**config.mk**
```make
export PLATFORM = asap7
export DESIGN_NAME = onchip_mem_arbiter
export DESIGN_NICKNAME = d
export VERILOG_FILES = /design/src/rtl/onchip_mem_arb_pkg.sv /design/src/rtl/rr_arb2.sv /design/src/rtl/onchip_mem_arbiter.sv
export SDC_FILE = /design/constraint.sdc
export NUM_CORES = 1
export LEC_CHECK = 0
export BUFFER_PORTS_ARGS = -buffer_cell BUFx3_ASAP7_75t_R
export CORE_MARGIN = 1.2
export CORE_UTILIZATION = 33
export CORNER = TC
export DETAILED_ROUTE_END_ITERATION = 7
export GPL_TIMING_DRIVEN = 0
export PLACE_DENSITY = 0.85
export SETUP_SLACK_MARGIN = 20.0
export SYNTH_ARGS = -nofsm -noshare
export SYNTH_HDL_FRONTEND = slang
export SYNTH_SLANG_ARGS = --single-unit
```
**constraint.sdc**
```tcl
# times in ps, capacitances in fF
create_clock -name clk -period 300 [get_ports clk]
set_clock_uncertainty 20 [all_clocks]
set_input_delay 30 -clock clk [delete_from_list [all_inputs] [get_ports clk]]
set_output_delay 30 -clock clk [all_outputs]
set_load 0.5 [all_outputs]
```
**src/rtl/onchip_mem_arb_pkg.sv**
```systemverilog
// Shared types and constants for the on-chip memory arbiter.
package onchip_mem_arb_pkg;

    // Master identifier: one bit selects between the two masters.
    typedef logic master_id_t;

    localparam master_id_t M0 = 1'b0;
    localparam master_id_t M1 = 1'b1;

    // Read-return tag carried alongside each access through the memory pipeline.
    typedef struct packed {
        logic       valid;
        master_id_t id;
    } tag_t;

    localparam tag_t TAG_NONE = '{valid: 1'b0, id: M0};

    // Supported memory read latency, in enabled clocks.
    localparam int MEM_LATENCY_MIN = 1;
    localparam int MEM_LATENCY_MAX = 4;

    function automatic bit mem_latency_legal(input int lat);
        return (lat >= MEM_LATENCY_MIN) && (lat <= MEM_LATENCY_MAX);
    endfunction

endpackage

```
**src/rtl/rr_arb2.sv**
```systemverilog
// Two-requester round-robin arbiter with a grant lock for back-to-back bursts.
module rr_arb2
    import onchip_mem_arb_pkg::*;
(
    input  logic       clk,
    input  logic       reset,
    input  logic [1:0] req_i,
    input  logic [1:0] lock_i,
    input  logic       advance_i,
    input  logic       enable_i,
    output logic [1:0] grant_o,
    output master_id_t winner_o
);

    master_id_t last_winner_q, last_winner_d;
    logic       lock_valid_q,  lock_valid_d;
    master_id_t lock_owner_q,  lock_owner_d;

    // Pick the winner: a requesting lock owner first, then a lone requester, then round-robin.
    always_comb begin
        // NOTE: every output gets a default before any branch, so no path leaves it unassigned and no latch is inferred.
        winner_o = M0;
        grant_o  = 2'b00;
        if (lock_valid_q && req_i[lock_owner_q]) begin
            winner_o = lock_owner_q;
        end else if (req_i == 2'b10) begin
            winner_o = M1;
        end else if (req_i == 2'b11) begin
            winner_o = ~last_winner_q;
        end
        if (req_i != 2'b00) begin
            grant_o[winner_o] = 1'b1;
        end
    end

    // Next state: remember the winner on issue; drop the lock once its owner goes idle.
    always_comb begin
        last_winner_d = last_winner_q;
        lock_valid_d  = lock_valid_q;
        lock_owner_d  = lock_owner_q;
        if (advance_i) begin
            last_winner_d = winner_o;
            lock_valid_d  = lock_i[winner_o];
            lock_owner_d  = winner_o;
        end else if (enable_i && lock_valid_q && !req_i[lock_owner_q]) begin
            lock_valid_d  = 1'b0;
        end
    end

    // Arbitration state register; reset favours m0 on the first tie.
    always_ff @(posedge clk) begin
        // NOTE: state registers use non-blocking assignments so every flop samples pre-edge values.
        if (reset) begin
            last_winner_q <= M1;
            lock_valid_q  <= 1'b0;
            lock_owner_q  <= M0;
        end else begin
            last_winner_q <= last_winner_d;
            lock_valid_q  <= lock_valid_d;
            lock_owner_q  <= lock_owner_d;
        end
    end

endmodule

```
**src/rtl/onchip_mem_arbiter.sv**
```systemverilog
// Shares a single-port on-chip memory between two Avalon-MM masters and
// routes fixed-latency read data back to the master that issued the read.
module onchip_mem_arbiter
    import onchip_mem_arb_pkg::*;
#(
    parameter int ADDR_W      = 13,
    parameter int DATA_W      = 32,
    parameter int BE_W        = DATA_W / 8,
    parameter int MEM_LATENCY = 1
) (
    input  logic              clk,
    input  logic              reset,
    input  logic              reset_req,
    input  logic [ADDR_W-1:0] m0_address,
    input  logic [BE_W-1:0]   m0_byteenable,
    input  logic              m0_read,
    input  logic              m0_write,
    input  logic [DATA_W-1:0] m0_writedata,
    input  logic              m0_lock,
    output logic              m0_waitrequest,
    output logic [DATA_W-1:0] m0_readdata,
    output logic              m0_readdatavalid,
    input  logic [ADDR_W-1:0] m1_address,
    input  logic [BE_W-1:0]   m1_byteenable,
    input  logic              m1_read,
    input  logic              m1_write,
    input  logic [DATA_W-1:0] m1_writedata,
    input  logic              m1_lock,
    output logic              m1_waitrequest,
    output logic [DATA_W-1:0] m1_readdata,
    output logic              m1_readdatavalid,
    output logic [ADDR_W-1:0] mem_address,
    output logic [BE_W-1:0]   mem_byteenable,
    output logic              mem_chipselect,
    output logic              mem_write,
    output logic [DATA_W-1:0] mem_writedata,
    output logic              mem_clken,
    input  logic [DATA_W-1:0] mem_readdata
);

    localparam bit LATENCY_OK = mem_latency_legal(MEM_LATENCY);

    generate
        if (!LATENCY_OK) begin : g_bad_latency
            $error("onchip_mem_arbiter: MEM_LATENCY must lie in 1..4");
        end
    endgenerate

    logic [1:0] req;
    logic [1:0] lock;
    logic [1:0] grant;
    master_id_t winner;
    logic       issue;
    logic       sel_m1;
    logic       win_read;
    logic       win_write;
    logic       ret_en;
    tag_t       stage0_d;
    tag_t       tag_out;
    tag_t       tag_q [MEM_LATENCY];

    assign req  = {m1_read | m1_write, m0_read | m0_write};
    assign lock = {m1_lock, m0_lock};

    rr_arb2 u_arb (
        .clk       (clk),
        .reset     (reset),
        .req_i     (req),
        .lock_i    (lock),
        .advance_i (issue),
        .enable_i  (mem_clken),
        .grant_o   (grant),
        .winner_o  (winner)
    );

    // The memory is frozen while a reset request is pending; nothing issues during reset.
    assign mem_clken = ~reset_req;
    assign issue     = (|grant) & mem_clken & ~reset;
    assign sel_m1    = issue & (winner == M1);

    // Route the winning master's access to the memory port (m0 when idle).
    always_comb begin
        mem_address    = m0_address;
        mem_byteenable = m0_byteenable;
        mem_writedata  = m0_writedata;
        win_read       = m0_read;
        win_write      = m0_write;
        if (sel_m1) begin
            mem_address    = m1_address;
            mem_byteenable = m1_byteenable;
            mem_writedata  = m1_writedata;
            win_read       = m1_read;
            win_write      = m1_write;
        end
    end

    assign mem_chipselect = issue;
    assign mem_write      = issue & win_write;

    assign m0_waitrequest = req[0] & ~(issue & (winner == M0));
    assign m1_waitrequest = req[1] & ~sel_m1;

    // A read with write also high is illegal: the write wins and no tag is launched.
    assign stage0_d = '{valid: issue & win_read & ~win_write, id: winner};

    // Tag pipeline mirrors the memory read latency and stalls with the memory clock enable.
    always_ff @(posedge clk) begin
        // NOTE: the tag stages are reset (unlike a data RAM) because a stale valid would fake a read return.
        if (reset) begin
            for (int i = 0; i < MEM_LATENCY; i++) begin
                tag_q[i] <= TAG_NONE;
            end
        end else if (mem_clken) begin
            tag_q[0] <= stage0_d;
            for (int i = 1; i < MEM_LATENCY; i++) begin
                tag_q[i] <= tag_q[i-1];
            end
        end
    end

    // Returns are shown only on enabled cycles so each lasts exactly one clock.
    assign tag_out          = tag_q[MEM_LATENCY-1];
    assign ret_en           = tag_out.valid & mem_clken & ~reset;
    assign m0_readdatavalid = ret_en & (tag_out.id == M0);
    assign m1_readdatavalid = ret_en & (tag_out.id == M1);
    assign m0_readdata      = mem_readdata;
    assign m1_readdata      = mem_readdata;

    a_m0_rw_exclusive: assert property (@(posedge clk) disable iff (reset) !(m0_read && m0_write));
    a_m1_rw_exclusive: assert property (@(posedge clk) disable iff (reset) !(m1_read && m1_write));
    a_rdv_onehot:      assert property (@(posedge clk) !(m0_readdatavalid && m1_readdatavalid));

endmodule

```
==> impl_table.tex, run 1 <==
\begin{tabular}{lr}
\hline
Metric & Value \\
\hline
\multicolumn{2}{l}{\textbf{GRT}} \\
Maximum number of pins on one net before global-route repair & 11 \\
Vias in the first global route & 3146 \\
GR Util All Layers & 0.103 \\
Wire length of the first global-routing pass & 1520 um \\
Grt ovf & 0 \\
\multicolumn{2}{l}{\textbf{Pwr}} \\
P per Cell Area & 5150 mW/mm\^{}2 \\
Proportion of power drawn by flip-flops and latches & 0.103 \\
Peak supply drop & 0.00199 V \\
Psw & 0.0702 mW \\
Switching part of the total power & 0.302 \\
Clock network power share & 0.146 \\
Static leakage & 46.1 nW \\
Share of power burned in combinational logic & 0.751 \\
Internal power of the cells & 0.162 mW \\
\multicolumn{2}{l}{\textbf{Routing}} \\
Post-detailed-route wirelength per cell & 2.04 um \\
DR WL M4 & 210 um \\
Pre-Repair DR Iteration Count & 3 \\
Amount of wire on M3 after detailed routing & 429 um \\
Drc violations & 0 \\
Initial drt markers & 76 \\
Antenna-violating nets left & 0 \\
M2 Wirelength & 312 um \\
Vias after detailed routing & 3207 \\
Per-cell via count in the routed design & 6.05 \\
Routed wire length & 1080 um \\
\multicolumn{2}{l}{\textbf{Floorplanning}} \\
Floorplan die area & 115 um\^{}2 \\
Top-level port count & 259 \\
Standard-cell rows & 30 \\
Die Y & 10.7 um \\
Initial core utilization & 0.341 \\
Width of the die & 10.7 um \\
Core box area & 66.9 um\^{}2 \\
\multicolumn{2}{l}{\textbf{Timing}} \\
Actual slew at the worst max-slew pin & 37.0 ps \\
Maximum achievable frequency & 3180 MHz \\
Setup\_tns & -654 ps \\
Endpoints failing setup & 51 \\
Final count of pins violating max slew & 0 \\
Crit path time final & 315 ps \\
Setup ws final & -14.6 ps \\
Hold Fails Final Rpt & 0 \\
Max-Slew Margin vs Limit & 0.885 \\
Unrepaired setup endpoints after global routing & true \\
Post-route clock period utilization & 1.05 \\
\multicolumn{2}{l}{\textbf{Outcome}} \\
Result of the run & complete, but fails checks \\
Violations in the final reports & negative setup slack \\
\multicolumn{2}{l}{\textbf{CTS}} \\
Clock latency of the later-clocked register in the worst-skew pair & 38 ps \\
Num CTS Buffers & 3 \\
Clock tree root driver cell & BUFx2 \\
Clock-pin slew reported for the worst setup and hold paths after clock tree synthesis & 16 ps \\
Longest Clk Path Bufs & 2 \\
Number of sinks driven by the clock tree & 5 \\
CTS H-tree lvls & 1 \\
CTS tree & done \\
\multicolumn{2}{l}{\textbf{Final layout}} \\
Fraction of final layout cells sized beyond drive strength 1 & 0.819 \\
Area added between synthesis and finish & 97.4\% \\
Number of antenna repair diodes & 0 \\
Finished Core Util & 0.674 \\
Layout Nets & 610 \\
\multicolumn{2}{l}{\textbf{Logic synthesis}} \\
Yosys synthesis warning count & 1 \\
Distinct cells, synth & 24 \\
Mean instance size in the synthesized netlist & 0.0960 um\^{}2 \\
Synth Instances & 238 \\
\#FFs+latches synth & 5 \\
Sequential element share of the synthesized area & 0.0638 \\
Area of the mapped netlist & 22.8 um\^{}2 \\
Mapped Nets & 377 \\
\multicolumn{2}{l}{\textbf{Critical path}} \\
Data required time of the worst path & 250 ps \\
Cell occurring most often along the worst timing path & BUFx3 \\
CP arrival & 265 ps \\
CP Capture Type & primary output \\
Cell breakdown of the critical path & INVx1 -> OR3x2 -> BUFx3 -> AND4x1 -> AO21x2 -> BUFx3 \\
Critical path buffer and inverter count & 3 \\
Cell family with most CP delay & simple AND/OR/NAND/NOR gates \\
Class of the most critical setup path & flop to primary output \\
CP max stage cell & DFFHQNx1 \\
Maximum single-stage delay on the critical path & 57 ps \\
Largest driver fanout on the critical path & 10 \\
Startpoint class of the critical path & flop \\
\multicolumn{2}{l}{\textbf{Place}} \\
Detailed placer's ending HPWL & 974 um \\
Worst slack at placement & 7.42 ps \\
Final GP Congestion & 0.565 \\
Port Buffer Count & 226 \\
\multicolumn{2}{l}{\textbf{Worst hold path}} \\
Class of the worst hold path & input pin to flop \\
\multicolumn{2}{l}{\textbf{Run}} \\
MaxCap Viol Count & 0 \\
\hline
\end{tabular}
power groups by stage:
| stage | clock network [mW] | logic, mW | registers (mW) |
|---|---|---|---|
| floorplan | 0 | 0.0811 | 0.0246 |
| global placement | 0 | 0.170 | 0.0248 |
| detailed placement | 0 | 0.172 | 0.0249 |
| CTS | 0.0337 | 0.175 | 0.0239 |
| global route | 0.0349 | 0.182 | 0.0241 |
| finish | 0.0338 | 0.175 | 0.0240 |
final timing paths:
kind | end | cells past startpoint | slack (ps) | start
max reg2reg | u_arb.lock_owner_q$_SDFFE_PP0P_ | 5 | 66 | u_arb.lock_valid_q$_SDFFE_PP0P_
min | u_arb.last_winner_q$_SDFFE_PP1P_ | 3 | 3 | reset
min reg2reg | u_arb.last_winner_q$_SDFFE_PP1P_ | 1 | 39 | u_arb.last_winner_q$_SDFFE_PP1P_
max | mem_writedata[19] | 6 | -15 | u_arb.lock_valid_q$_SDFFE_PP0P_
repair_timing:
action,4_1_cts,5_1_grt
pin swaps,1,1
hold buffers,0,0
setup endpoints to repair,51,51
gates resized for setup,10,0
setup buffers,2,0
cells by family after synthesis:
| logic type | after synthesis | synth area share |
|---|---|---|
| simple gates | 75 | 0.330 |
| compound gates | 63 | 0.298 |
| buf+inv | 95 | 0.308 |
| flops | 5 | 0.0638 |
per-stage QoR:
stage	cells	hold slack [ps]	cell area (um^2)	power [mW]
floorplan	238	21.2	22.8	0.106
global placement	524	37.9	44.4	0.195
detailed placement	524	37.6	44.4	0.197
CTS	530	3.23	45.1	0.233
global route	530	3.07	45.1	0.241
finish	530	2.75	45.1	0.232
worst min-delay path: cells and delay by family:
| family | cells | cell delay, ps |
|---|---|---|
| buffers and inverters | 1 | 18 |
| and+or+nand+nor | 1 | 15 |
| AOI/OAI and AO/OA | 1 | 11 |
cells in the final DEF, fill, tap and decap left out:
cell / count
AO32x1: 2
BUFx3: 239
DFFHQNx1: 5
AO21x1: 4
OR2x6: 1
NOR2x2: 1
AOI22x1: 1
BUFx10: 1
OA31x2: 3
OR3x2: 3
NAND2x1: 1
AO21x2: 49
NOR2x1: 3
BUFx6f: 5
OR2x4: 1
AND3x1: 3
OA21x2: 3
OR4x1: 1
BUFx2: 72
INVx1: 10
OR3x1: 3
AOI21x1: 1
AND3x2: 2
AND4x1: 51
AND2x2: 5
area by class of cell:
| class | instances | area, um^2 |
|---|---|---|
| buffer | 85 | 6.72 |
| clock buffer | 4 | 0.423 |
| fill | 385 | 21.8 |
| inverter | 10 | 0.437 |
| multi-input combinational | 138 | 14.4 |
| sequential | 5 | 1.46 |
| tap | 60 | 1.75 |
| timing repair buffer | 228 | 19.9 |
cell usage after synthesis (all sizes together):
cell type / count / area, um^2
BUF: 85 / 6.60
AO21: 53 / 5.35
AND4: 51 / 5.21
INV: 10 / 0.437
OR3: 6 / 0.539
AND2: 5 / 0.437
AND3: 5 / 0.467
DFFHQN: 5 / 1.46
NOR2: 4 / 0.408
OA21: 3 / 0.306
OA31: 3 / 0.656
AO32: 2 / 0.233
OR2: 2 / 0.292
AOI21: 1 / 0.117
AOI22: 1 / 0.146
NAND2: 1 / 0.0875
OR4: 1 / 0.102
registers in the layout, summed over array words and instances, names as in the netlist:
register	flops
tag_q	2
u_arb.lock_owner_q	1
u_arb.last_winner_q	1
u_arb.lock_valid_q	1
routing by layer:
| metal | track usage | up-vias | share of wire |
|---|---|---|---|
| M4 | 0.0786 | 128 | 0.19 |
| M7 | 0 | - | 0 |
| M2 | 0.180 | 1484 | 0.29 |
| M1 | - | 1268 | - |
| M5 | 0.0566 | 0 | 0.12 |
| M3 | 0.196 | 327 | 0.40 |
| M6 | 0 | 0 | 0 |
No activity file was read; power rests on OpenSTA's default activity.
==> run 2, diff against run 1 <==
==> constraint.sdc (replaced) <==
# times in ps, capacitances in fF
create_clock -name clk -period 300 [get_ports clk]
set_clock_uncertainty 20 [all_clocks]
set_input_delay 15 -clock clk [delete_from_list [all_inputs] [get_ports clk]]
set_output_delay 15 -clock clk [all_outputs]
set_load 0.5 [all_outputs]
==> run 2 against run 1 <==
Compared with the run above: the flow now finishes without violations; combinational power about the same; maximum frequency grew 5.3%; routed wire length did not move; design area increased by 0.32%; critical endpoint unchanged; largest cell class unchanged.
==> impl_table.tex, run 2 (same netlist as run 1, synthesis figures left out) <==
\begin{tabular}{lr}
\hline
Metric & Value \\
\hline
\multicolumn{2}{l}{\textbf{GRT}} \\
Maximum number of pins on one net before global-route repair & 11 \\
Vias in the first global route & 3165 \\
Grt ovf & 0 \\
Wire length of the first global-routing pass & 1520 um \\
GR Util All Layers & 0.104 \\
\multicolumn{2}{l}{\textbf{Pwr}} \\
Switching part of the total power & 0.301 \\
Proportion of power drawn by flip-flops and latches & 0.103 \\
P per Cell Area & 5140 mW/mm\^{}2 \\
Psw & 0.0701 mW \\
Clock network power share & 0.145 \\
Static leakage & 46.2 nW \\
Internal power of the cells & 0.162 mW \\
Power consumption & 0.233 mW \\
Peak supply drop & 0.00199 V \\
Share of power burned in combinational logic & 0.752 \\
\multicolumn{2}{l}{\textbf{Routing}} \\
M2 Wirelength & 308 um \\
Uppermost metal layer occupied by signal nets & M5 \\
Routed wire length & 1080 um \\
Initial drt markers & 81 \\
Vias after detailed routing & 3189 \\
Antenna-violating nets left & 0 \\
Per-cell via count in the routed design & 5.99 \\
Pre-Repair DR Iteration Count & 3 \\
DR WL M4 & 212 um \\
Amount of wire on M3 after detailed routing & 435 um \\
Post-detailed-route wirelength per cell & 2.03 um \\
Drc violations & 0 \\
\multicolumn{2}{l}{\textbf{Final layout}} \\
Fraction of final layout cells sized beyond drive strength 1 & 0.820 \\
Flip-flop count of the largest register, all copies and words added & 2 \\
Most common cell after layout, fill and taps aside & BUFx3 \\
Largest reg by FF count & tag\_q \\
Final Cell Area & 45.3 um\^{}2 \\
Finished Core Util & 0.676 \\
Number of antenna repair diodes & 0 \\
Area added between synthesis and finish & 98.1\% \\
Highest-count cells in the layout ignoring fill and taps & BUFx3 (239), BUFx2 (74), AND4x1 (51), AO21x2 (49), INVx1 (10) \\
Layout Nets & 612 \\
\multicolumn{2}{l}{\textbf{Worst hold path}} \\
Startpoint of the tightest hold check path & reset\_req \\
Worst Hold Depth & 3 \\
End point of the most critical hold path & tag\_q[0][1]\$\_SDFFCE\_PN0P\_ \\
Class of the worst hold path & input pin to flop \\
\multicolumn{2}{l}{\textbf{Critical path}} \\
Cell occurring most often along the worst timing path & BUFx3 \\
CP max stage cell & DFFHQNx1 \\
Startpoint class of the critical path & flop \\
Largest driver fanout on the critical path & 10 \\
Slack of the worst reg-to-reg path & 67 ps \\
Worst R2R End & u\_arb.lock\_owner\_q\$\_SDFFE\_PP0P\_ \\
Worst reg2reg path depth & 5 \\
Class of the most critical setup path & flop to primary output \\
Cell breakdown of the critical path & INVx1 -> OR3x2 -> BUFx3 -> AND4x1 -> AO21x2 -> BUFx3 \\
Maximum single-stage delay on the critical path & 57 ps \\
CP arrival & 264 ps \\
Data required time of the worst path & 265 ps \\
CP Capture Type & primary output \\
Worst flop-to-flop path startpoint & u\_arb.lock\_valid\_q\$\_SDFFE\_PP0P\_ \\
\multicolumn{2}{l}{\textbf{Floorplanning}} \\
Top-level port count & 259 \\
Die Y & 10.7 um \\
Core box area & 66.9 um\^{}2 \\
Floorplan die area & 115 um\^{}2 \\
Initial core utilization & 0.341 \\
Standard-cell rows & 30 \\
Width of the die & 10.7 um \\
\multicolumn{2}{l}{\textbf{Timing}} \\
Max-Slew Margin vs Limit & 0.888 \\
Final count of pins violating max slew & 0 \\
Unrepaired setup endpoints after global routing & true \\
Maximum achievable frequency & 3350 MHz \\
Hold Fails Final Rpt & 0 \\
Actual slew at the worst max-slew pin & 35.7 ps \\
Worst hold slack & 3.06 ps \\
Crit path time final & 299 ps \\
Endpoints failing setup & 0 \\
Setup ws final & 1.27 ps \\
Post-route clock period utilization & 0.996 \\
\multicolumn{2}{l}{\textbf{CTS}} \\
Longest Clk Path Bufs & 2 \\
CTS H-tree lvls & 1 \\
Number of sinks driven by the clock tree & 5 \\
Clock tree root driver cell & BUFx2 \\
CTS tree & done \\
Clock latency of the later-clocked register in the worst-skew pair & 38 ps \\
Clock-pin slew reported for the worst setup and hold paths after clock tree synthesis & 15 ps \\
Num CTS Buffers & 3 \\
\multicolumn{2}{l}{\textbf{Place}} \\
Final GP Congestion & 0.565 \\
Port Buffer Count & 226 \\
Cell Area, Placed & 44.4 um\^{}2 \\
Worst slack at placement & 22.4 ps \\
Detailed placer's ending HPWL & 974 um \\
\multicolumn{2}{l}{\textbf{Outcome}} \\
Result of the run & completed \\
\multicolumn{2}{l}{\textbf{Run}} \\
MaxCap Viol Count & 0 \\
\hline
\end{tabular}
-- run 2: changes by cell type in the layout (fill, tap and decap cells not counted) --
cell	previous run	this run
BUFx2	72	74
-- run 2: power groups by stage --
stage | Combinational (mW) | Sequential, mW | Clock (mW)
detailed placement | 0.172 | 0.0249 | 0
CTS | 0.176 | 0.0239 | 0.0337
global placement | 0.170 | 0.0248 | 0
finish | 0.175 | 0.0240 | 0.0337
global route | 0.183 | 0.0241 | 0.0349
floorplan | 0.0811 | 0.0246 | 0
-- run 2: through the flow --
step,std cells,setup TNS (ps)
2_1_floorplan,238,0
3_3_place_gp,524,0
3_5_place_dp,524,0
4_1_cts,532,0
5_1_grt,532,-200
6_report,532,0
-- run 2: how the worst max path moves through the flow --
stage,start,to,slack [ps],cells past startpoint
global placement,u_arb.lock_valid_q$_SDFFE_PP0P_,mem_writedata[14],25,6
global route,u_arb.lock_valid_q$_SDFFE_PP0P_,mem_writedata[15],-6,6
floorplan,u_arb.lock_valid_q$_SDFFE_PP0P_,mem_address[0],64,5
detailed placement,u_arb.lock_valid_q$_SDFFE_PP0P_,mem_address[9],22,6
CTS,u_arb.lock_valid_q$_SDFFE_PP0P_,mem_address[9],4,6
finish,u_arb.lock_valid_q$_SDFFE_PP0P_,mem_writedata[19],1,6
-- run 2: final cells by class --
type / instances / area [um^2]
Buffer: 85 / 6.72
Clock buffer: 4 / 0.423
Fill cell: 384 / 21.7
Inverter: 10 / 0.437
Multi-Input combinational cell: 138 / 14.4
Sequential cell: 5 / 1.46
Tap cell: 60 / 1.75
Timing Repair Buffer: 230 / 20.1
-- run 2: repair_timing --
item                                    CTS  global route
hold buffers                              2             0
resized for setup                        10             0
pin swaps                                 1             1
setup buffers                             2             0
hold endpoints to repair                  3             0
endpoints found under the setup margin   51            51
-- run 2: worst max-delay path: cells and delay by family (launching register included) --
kind            cells  cell delay (ps)
compound gates      1               25
simple gates        2               71
flops               1               57
buf+inv             3               72
-- run 2: metal layers --
metal  up-vias  global-route usage
M7           -                   0
M6           0                   0
M5           0              0.0547
M4         127              0.0782
M3         320               0.200
M2        1470               0.181
M1        1272                   -
==> run 3, diff against run 2 <==
Settings changed: ABC_AREA set to 1, CORE_UTILIZATION 33 to 32, PLACE_DENSITY 0.85 to 0.86, SLEW_MARGIN set to 20.
==> run 3 against run 2 <==
Compared with the run above: the run now ends with negative setup slack unresolved; total power decreased by 7.3%; synthesized cell count decreased by 1.3%; die area decreased by 3.1%; flip-flop and latch count unchanged; register-to-register slack got worse by 38 ps; clock power decreased by 35%; via count increased by 1.1%; global-route usage increased by 0.70 points; core utilization increased by 6.0 points; maximum frequency decreased by 5.3%; first-iteration DRC count decreased by 52%; critical path depth increased by 3; critical path type unchanged.
==> impl_table.tex, run 3 <==
\begin{tabular}{lr}
\hline
Metric & Value \\
\hline
\multicolumn{2}{l}{\textbf{Outcome}} \\
Result of the run & complete, but fails checks \\
Violations in the final reports & negative setup slack \\
\multicolumn{2}{l}{\textbf{Timing}} \\
Setup ws final & -15.5 ps \\
Unrepaired setup endpoints after global routing & true \\
Endpoints failing setup & 51 \\
Hold Fails Final Rpt & 0 \\
Max-Slew Margin vs Limit & 0.727 \\
Final count of pins violating max slew & 0 \\
Maximum achievable frequency & 3170 MHz \\
Crit path time final & 315 ps \\
Post-route clock period utilization & 1.05 \\
Actual slew at the worst max-slew pin & 87.3 ps \\
Worst hold slack & 5.38 ps \\
\multicolumn{2}{l}{\textbf{Final layout}} \\
Flip-flop count of the largest register, all copies and words added & 2 \\
Fraction of final layout cells sized beyond drive strength 1 & 0.725 \\
Largest reg by FF count & tag\_q \\
Area added between synthesis and finish & 120\% \\
Number of antenna repair diodes & 0 \\
Layout Nets & 634 \\
Most common cell after layout, fill and taps aside & BUFx3 \\
Count of non-filler cells in the finished layout & 552 \\
Highest-count cells in the layout ignoring fill and taps & BUFx3 (240), BUFx2 (82), AND3x1 (51), AO21x1 (40), INVx1 (11) \\
Filler Cells Inserted & 355 \\
\multicolumn{2}{l}{\textbf{Logic synthesis}} \\
Post-synth top area cell & BUFx2 \\
Commonest register cell after synthesis & DFFHQNx1 \\
Most common cell in the netlist & BUFx2 \\
Area share of the leading cell type in the synthesized netlist & 0.250 \\
Combinational family with the most area after synthesis & buffers and inverters \\
Distinct cells, synth & 22 \\
Mean instance size in the synthesized netlist & 0.0905 um\^{}2 \\
\#FFs+latches synth & 5 \\
Post-synthesis share of cell area spent on and, or, nand and nor gates & 0.304 \\
Most instantiated cells after synthesis & BUFx2 (73), AND3x1 (51), AO21x1 (40), INVx1 (12), AO21x2 (10) \\
Xor-xnor portion of the synthesized cell area & 0 \\
Synth Instances & 235 \\
Sequential element share of the synthesized area & 0.0685 \\
Mapped Nets & 374 \\
Post-synthesis share of cell area spent on full adders, half adders and majority gates & 0 \\
Yosys synthesis warning count & 1 \\
Most area-consuming cells after synthesis & BUFx2 (25\%), AND3x1 (21\%), AO21x1 (16\%), DFFHQNx1 (6.9\%), AO21x2 (4.8\%) \\
Area of the mapped netlist & 21.3 um\^{}2 \\
Post-synthesis compound-gate area fraction & 0.297 \\
Share of synthesized flip-flops with an asynchronous set or reset & 0 \\
\multicolumn{2}{l}{\textbf{Pwr}} \\
Internal power of the cells & 0.151 mW \\
Share of power burned in combinational logic & 0.791 \\
Static leakage & 50.2 nW \\
Switching part of the total power & 0.300 \\
Proportion of power drawn by flip-flops and latches & 0.108 \\
Clock network power share & 0.101 \\
Psw & 0.0646 mW \\
Peak supply drop & 0.00108 V \\
P per Cell Area & 4610 mW/mm\^{}2 \\
\multicolumn{2}{l}{\textbf{GRT}} \\
Wire length of the first global-routing pass & 1590 um \\
Grt ovf & 0 \\
Maximum number of pins on one net before global-route repair & 11 \\
Vias in the first global route & 3070 \\
GR Util All Layers & 0.111 \\
\multicolumn{2}{l}{\textbf{Place}} \\
Detailed placer's ending HPWL & 952 um \\
Post-Place Cells & 518 \\
Port Buffer Count & 225 \\
Final GP Congestion & 0.583 \\
\multicolumn{2}{l}{\textbf{Routing}} \\
Drc violations & 0 \\
Antenna-violating nets left & 0 \\
Pre-Repair DR Iteration Count & 4 \\
Post-detailed-route wirelength per cell & 2.03 um \\
Routed wire length & 1120 um \\
Per-cell via count in the routed design & 5.84 \\
Vias after detailed routing & 3225 \\
Initial drt markers & 39 \\
\multicolumn{2}{l}{\textbf{Floorplanning}} \\
Die Y & 10.6 um \\
Width of the die & 10.6 um \\
Top-level port count & 259 \\
Core box area & 63.4 um\^{}2 \\
Floorplan die area & 111 um\^{}2 \\
Initial core utilization & 0.335 \\
Standard-cell rows & 29 \\
\multicolumn{2}{l}{\textbf{Critical path}} \\
Slack of the worst reg-to-reg path & 29 ps \\
Startpoint class of the critical path & flop \\
Cell breakdown of the critical path & NOR2x1 -> OAI21x1 -> BUFx3 -> NOR3x2 -> INVx4 -> BUFx12f -> BUFx3 -> AO21x1 -> BUFx3 \\
Largest driver fanout on the critical path & 6 \\
Critical path buffer and inverter count & 5 \\
Cell occurring most often along the worst timing path & BUFx3 \\
CP max stage cell & DFFHQNx1 \\
CP arrival & 280 ps \\
Maximum single-stage delay on the critical path & 64 ps \\
Class of the most critical setup path & flop to primary output \\
CP Capture Type & primary output \\
Cell family with most CP delay & buffers and inverters \\
Data required time of the worst path & 265 ps \\
\multicolumn{2}{l}{\textbf{CTS}} \\
Number of sinks driven by the clock tree & 5 \\
CTS tree & done \\
Longest Clk Path Bufs & 2 \\
CTS H-tree lvls & 1 \\
Clock latency of the later-clocked register in the worst-skew pair & 36 ps \\
Num CTS Buffers & 3 \\
Clock-pin slew reported for the worst setup and hold paths after clock tree synthesis & 13 ps \\
Clock tree root driver cell & BUFx2 \\
\multicolumn{2}{l}{\textbf{Worst hold path}} \\
Class of the worst hold path & input pin to flop \\
\multicolumn{2}{l}{\textbf{Run}} \\
MaxCap Viol Count & 0 \\
\hline
\end{tabular}
## run 3: changes by cell type after synthesis, sizes merged, moves of 3 or more
cell and delta:
AND4 -51, AND3 +46, NAND2 +6, OAI21 +6
BUF -5, NOR2 +5, OR3 -5, AOI21 +4
INV +4, AND2 -3, AO21 -3, OA31 -3
## run 3: layout make-up
type | instances | area [um^2] | share of cell area
clock buffer | 4 | 0.292 | 0.00624
inverter | 14 | 0.685 | 0.0147
tap | 58 | 1.69 | 0.0362
multi-input combinational | 136 | 12.8 | 0.274
sequential | 5 | 1.46 | 0.0312
timing repair buffer | 255 | 22.9 | 0.489
buffer | 80 | 6.93 | 0.148
## run 3: final timing paths
path	end	from	depth (start not counted)
worst max-delay path	mem_writedata[31]	u_arb.lock_owner_q$_SDFFE_PP0P_	9
worst min-delay path	tag_q[0][1]$_SDFFCE_PN0P_	m1_write	5
worst max register to register	tag_q[0][1]$_SDFFCE_PN0P_	u_arb.lock_owner_q$_SDFFE_PP0P_	9
worst min register to register	tag_q[0][1]$_SDFFCE_PN0P_	tag_q[0][1]$_SDFFCE_PN0P_	3
## run 3: per-stage QoR
stage | power, mW | setup slack [ps] | utilization | setup TNS, ps | cell area [um^2]
after floorplan | 0.0856 | 21.3 | - | 0 | 21.3
after global placement | 0.170 | -14.9 | 0.672 | -143 | 42.6
after detailed placement | 0.171 | -16.3 | 0.672 | -154 | 42.6
after CTS | 0.211 | -21.8 | 0.719 | -984 | 45.6
after global routing | 0.224 | -24.2 | 0.737 | -948 | 46.7
final | 0.216 | -15.5 | 0.737 | -489 | 46.7
## run 3: what timing repair did
action | in CTS | in global routing
setup endpoints to repair | 51 | 53
gates resized for setup | 26 | 6
hold endpoints to repair | 5 | 0
setup buffers | 10 | 6
gates cloned | 2 | 3
pin swaps | 5 | 13
hold buffers | 9 | 0
## run 3: logic make-up (layout without fill, tap and decap cells)
family,Yosys count,in the layout
and+or+nand+nor,71,71
buffers and inverters,94,353
DFF,5,5
AOI/OAI and AO/OA,65,65
## run 3: power by group through the flow
stage / sequential, mW / clock, mW / combinational [mW]
global route: 0.0233 / 0.0229 / 0.177
floorplan: 0.0237 / 0 / 0.0619
detailed placement: 0.0238 / 0 / 0.147
finish: 0.0232 / 0.0218 / 0.171
global placement: 0.0238 / 0 / 0.146
CTS: 0.0232 / 0.0217 / 0.166
## run 3: tightest hold or removal path: stages
cell and delay (ps):
BUFx3 14, NAND2x1 8, NAND2x1 11, BUFx3 18, OAI21x1 8
## run 3: metal layers
layer | GRT usage | vias up | wire length, um
M1 | - | 1247 | -
M2 | 0.206 | 1496 | 330
M3 | 0.212 | 345 | 477
M4 | 0.0632 | 137 | 180
M5 | 0.0644 | 0 | 130
M6 | 0 | 0 | 0
M7 | 0 | - | 0
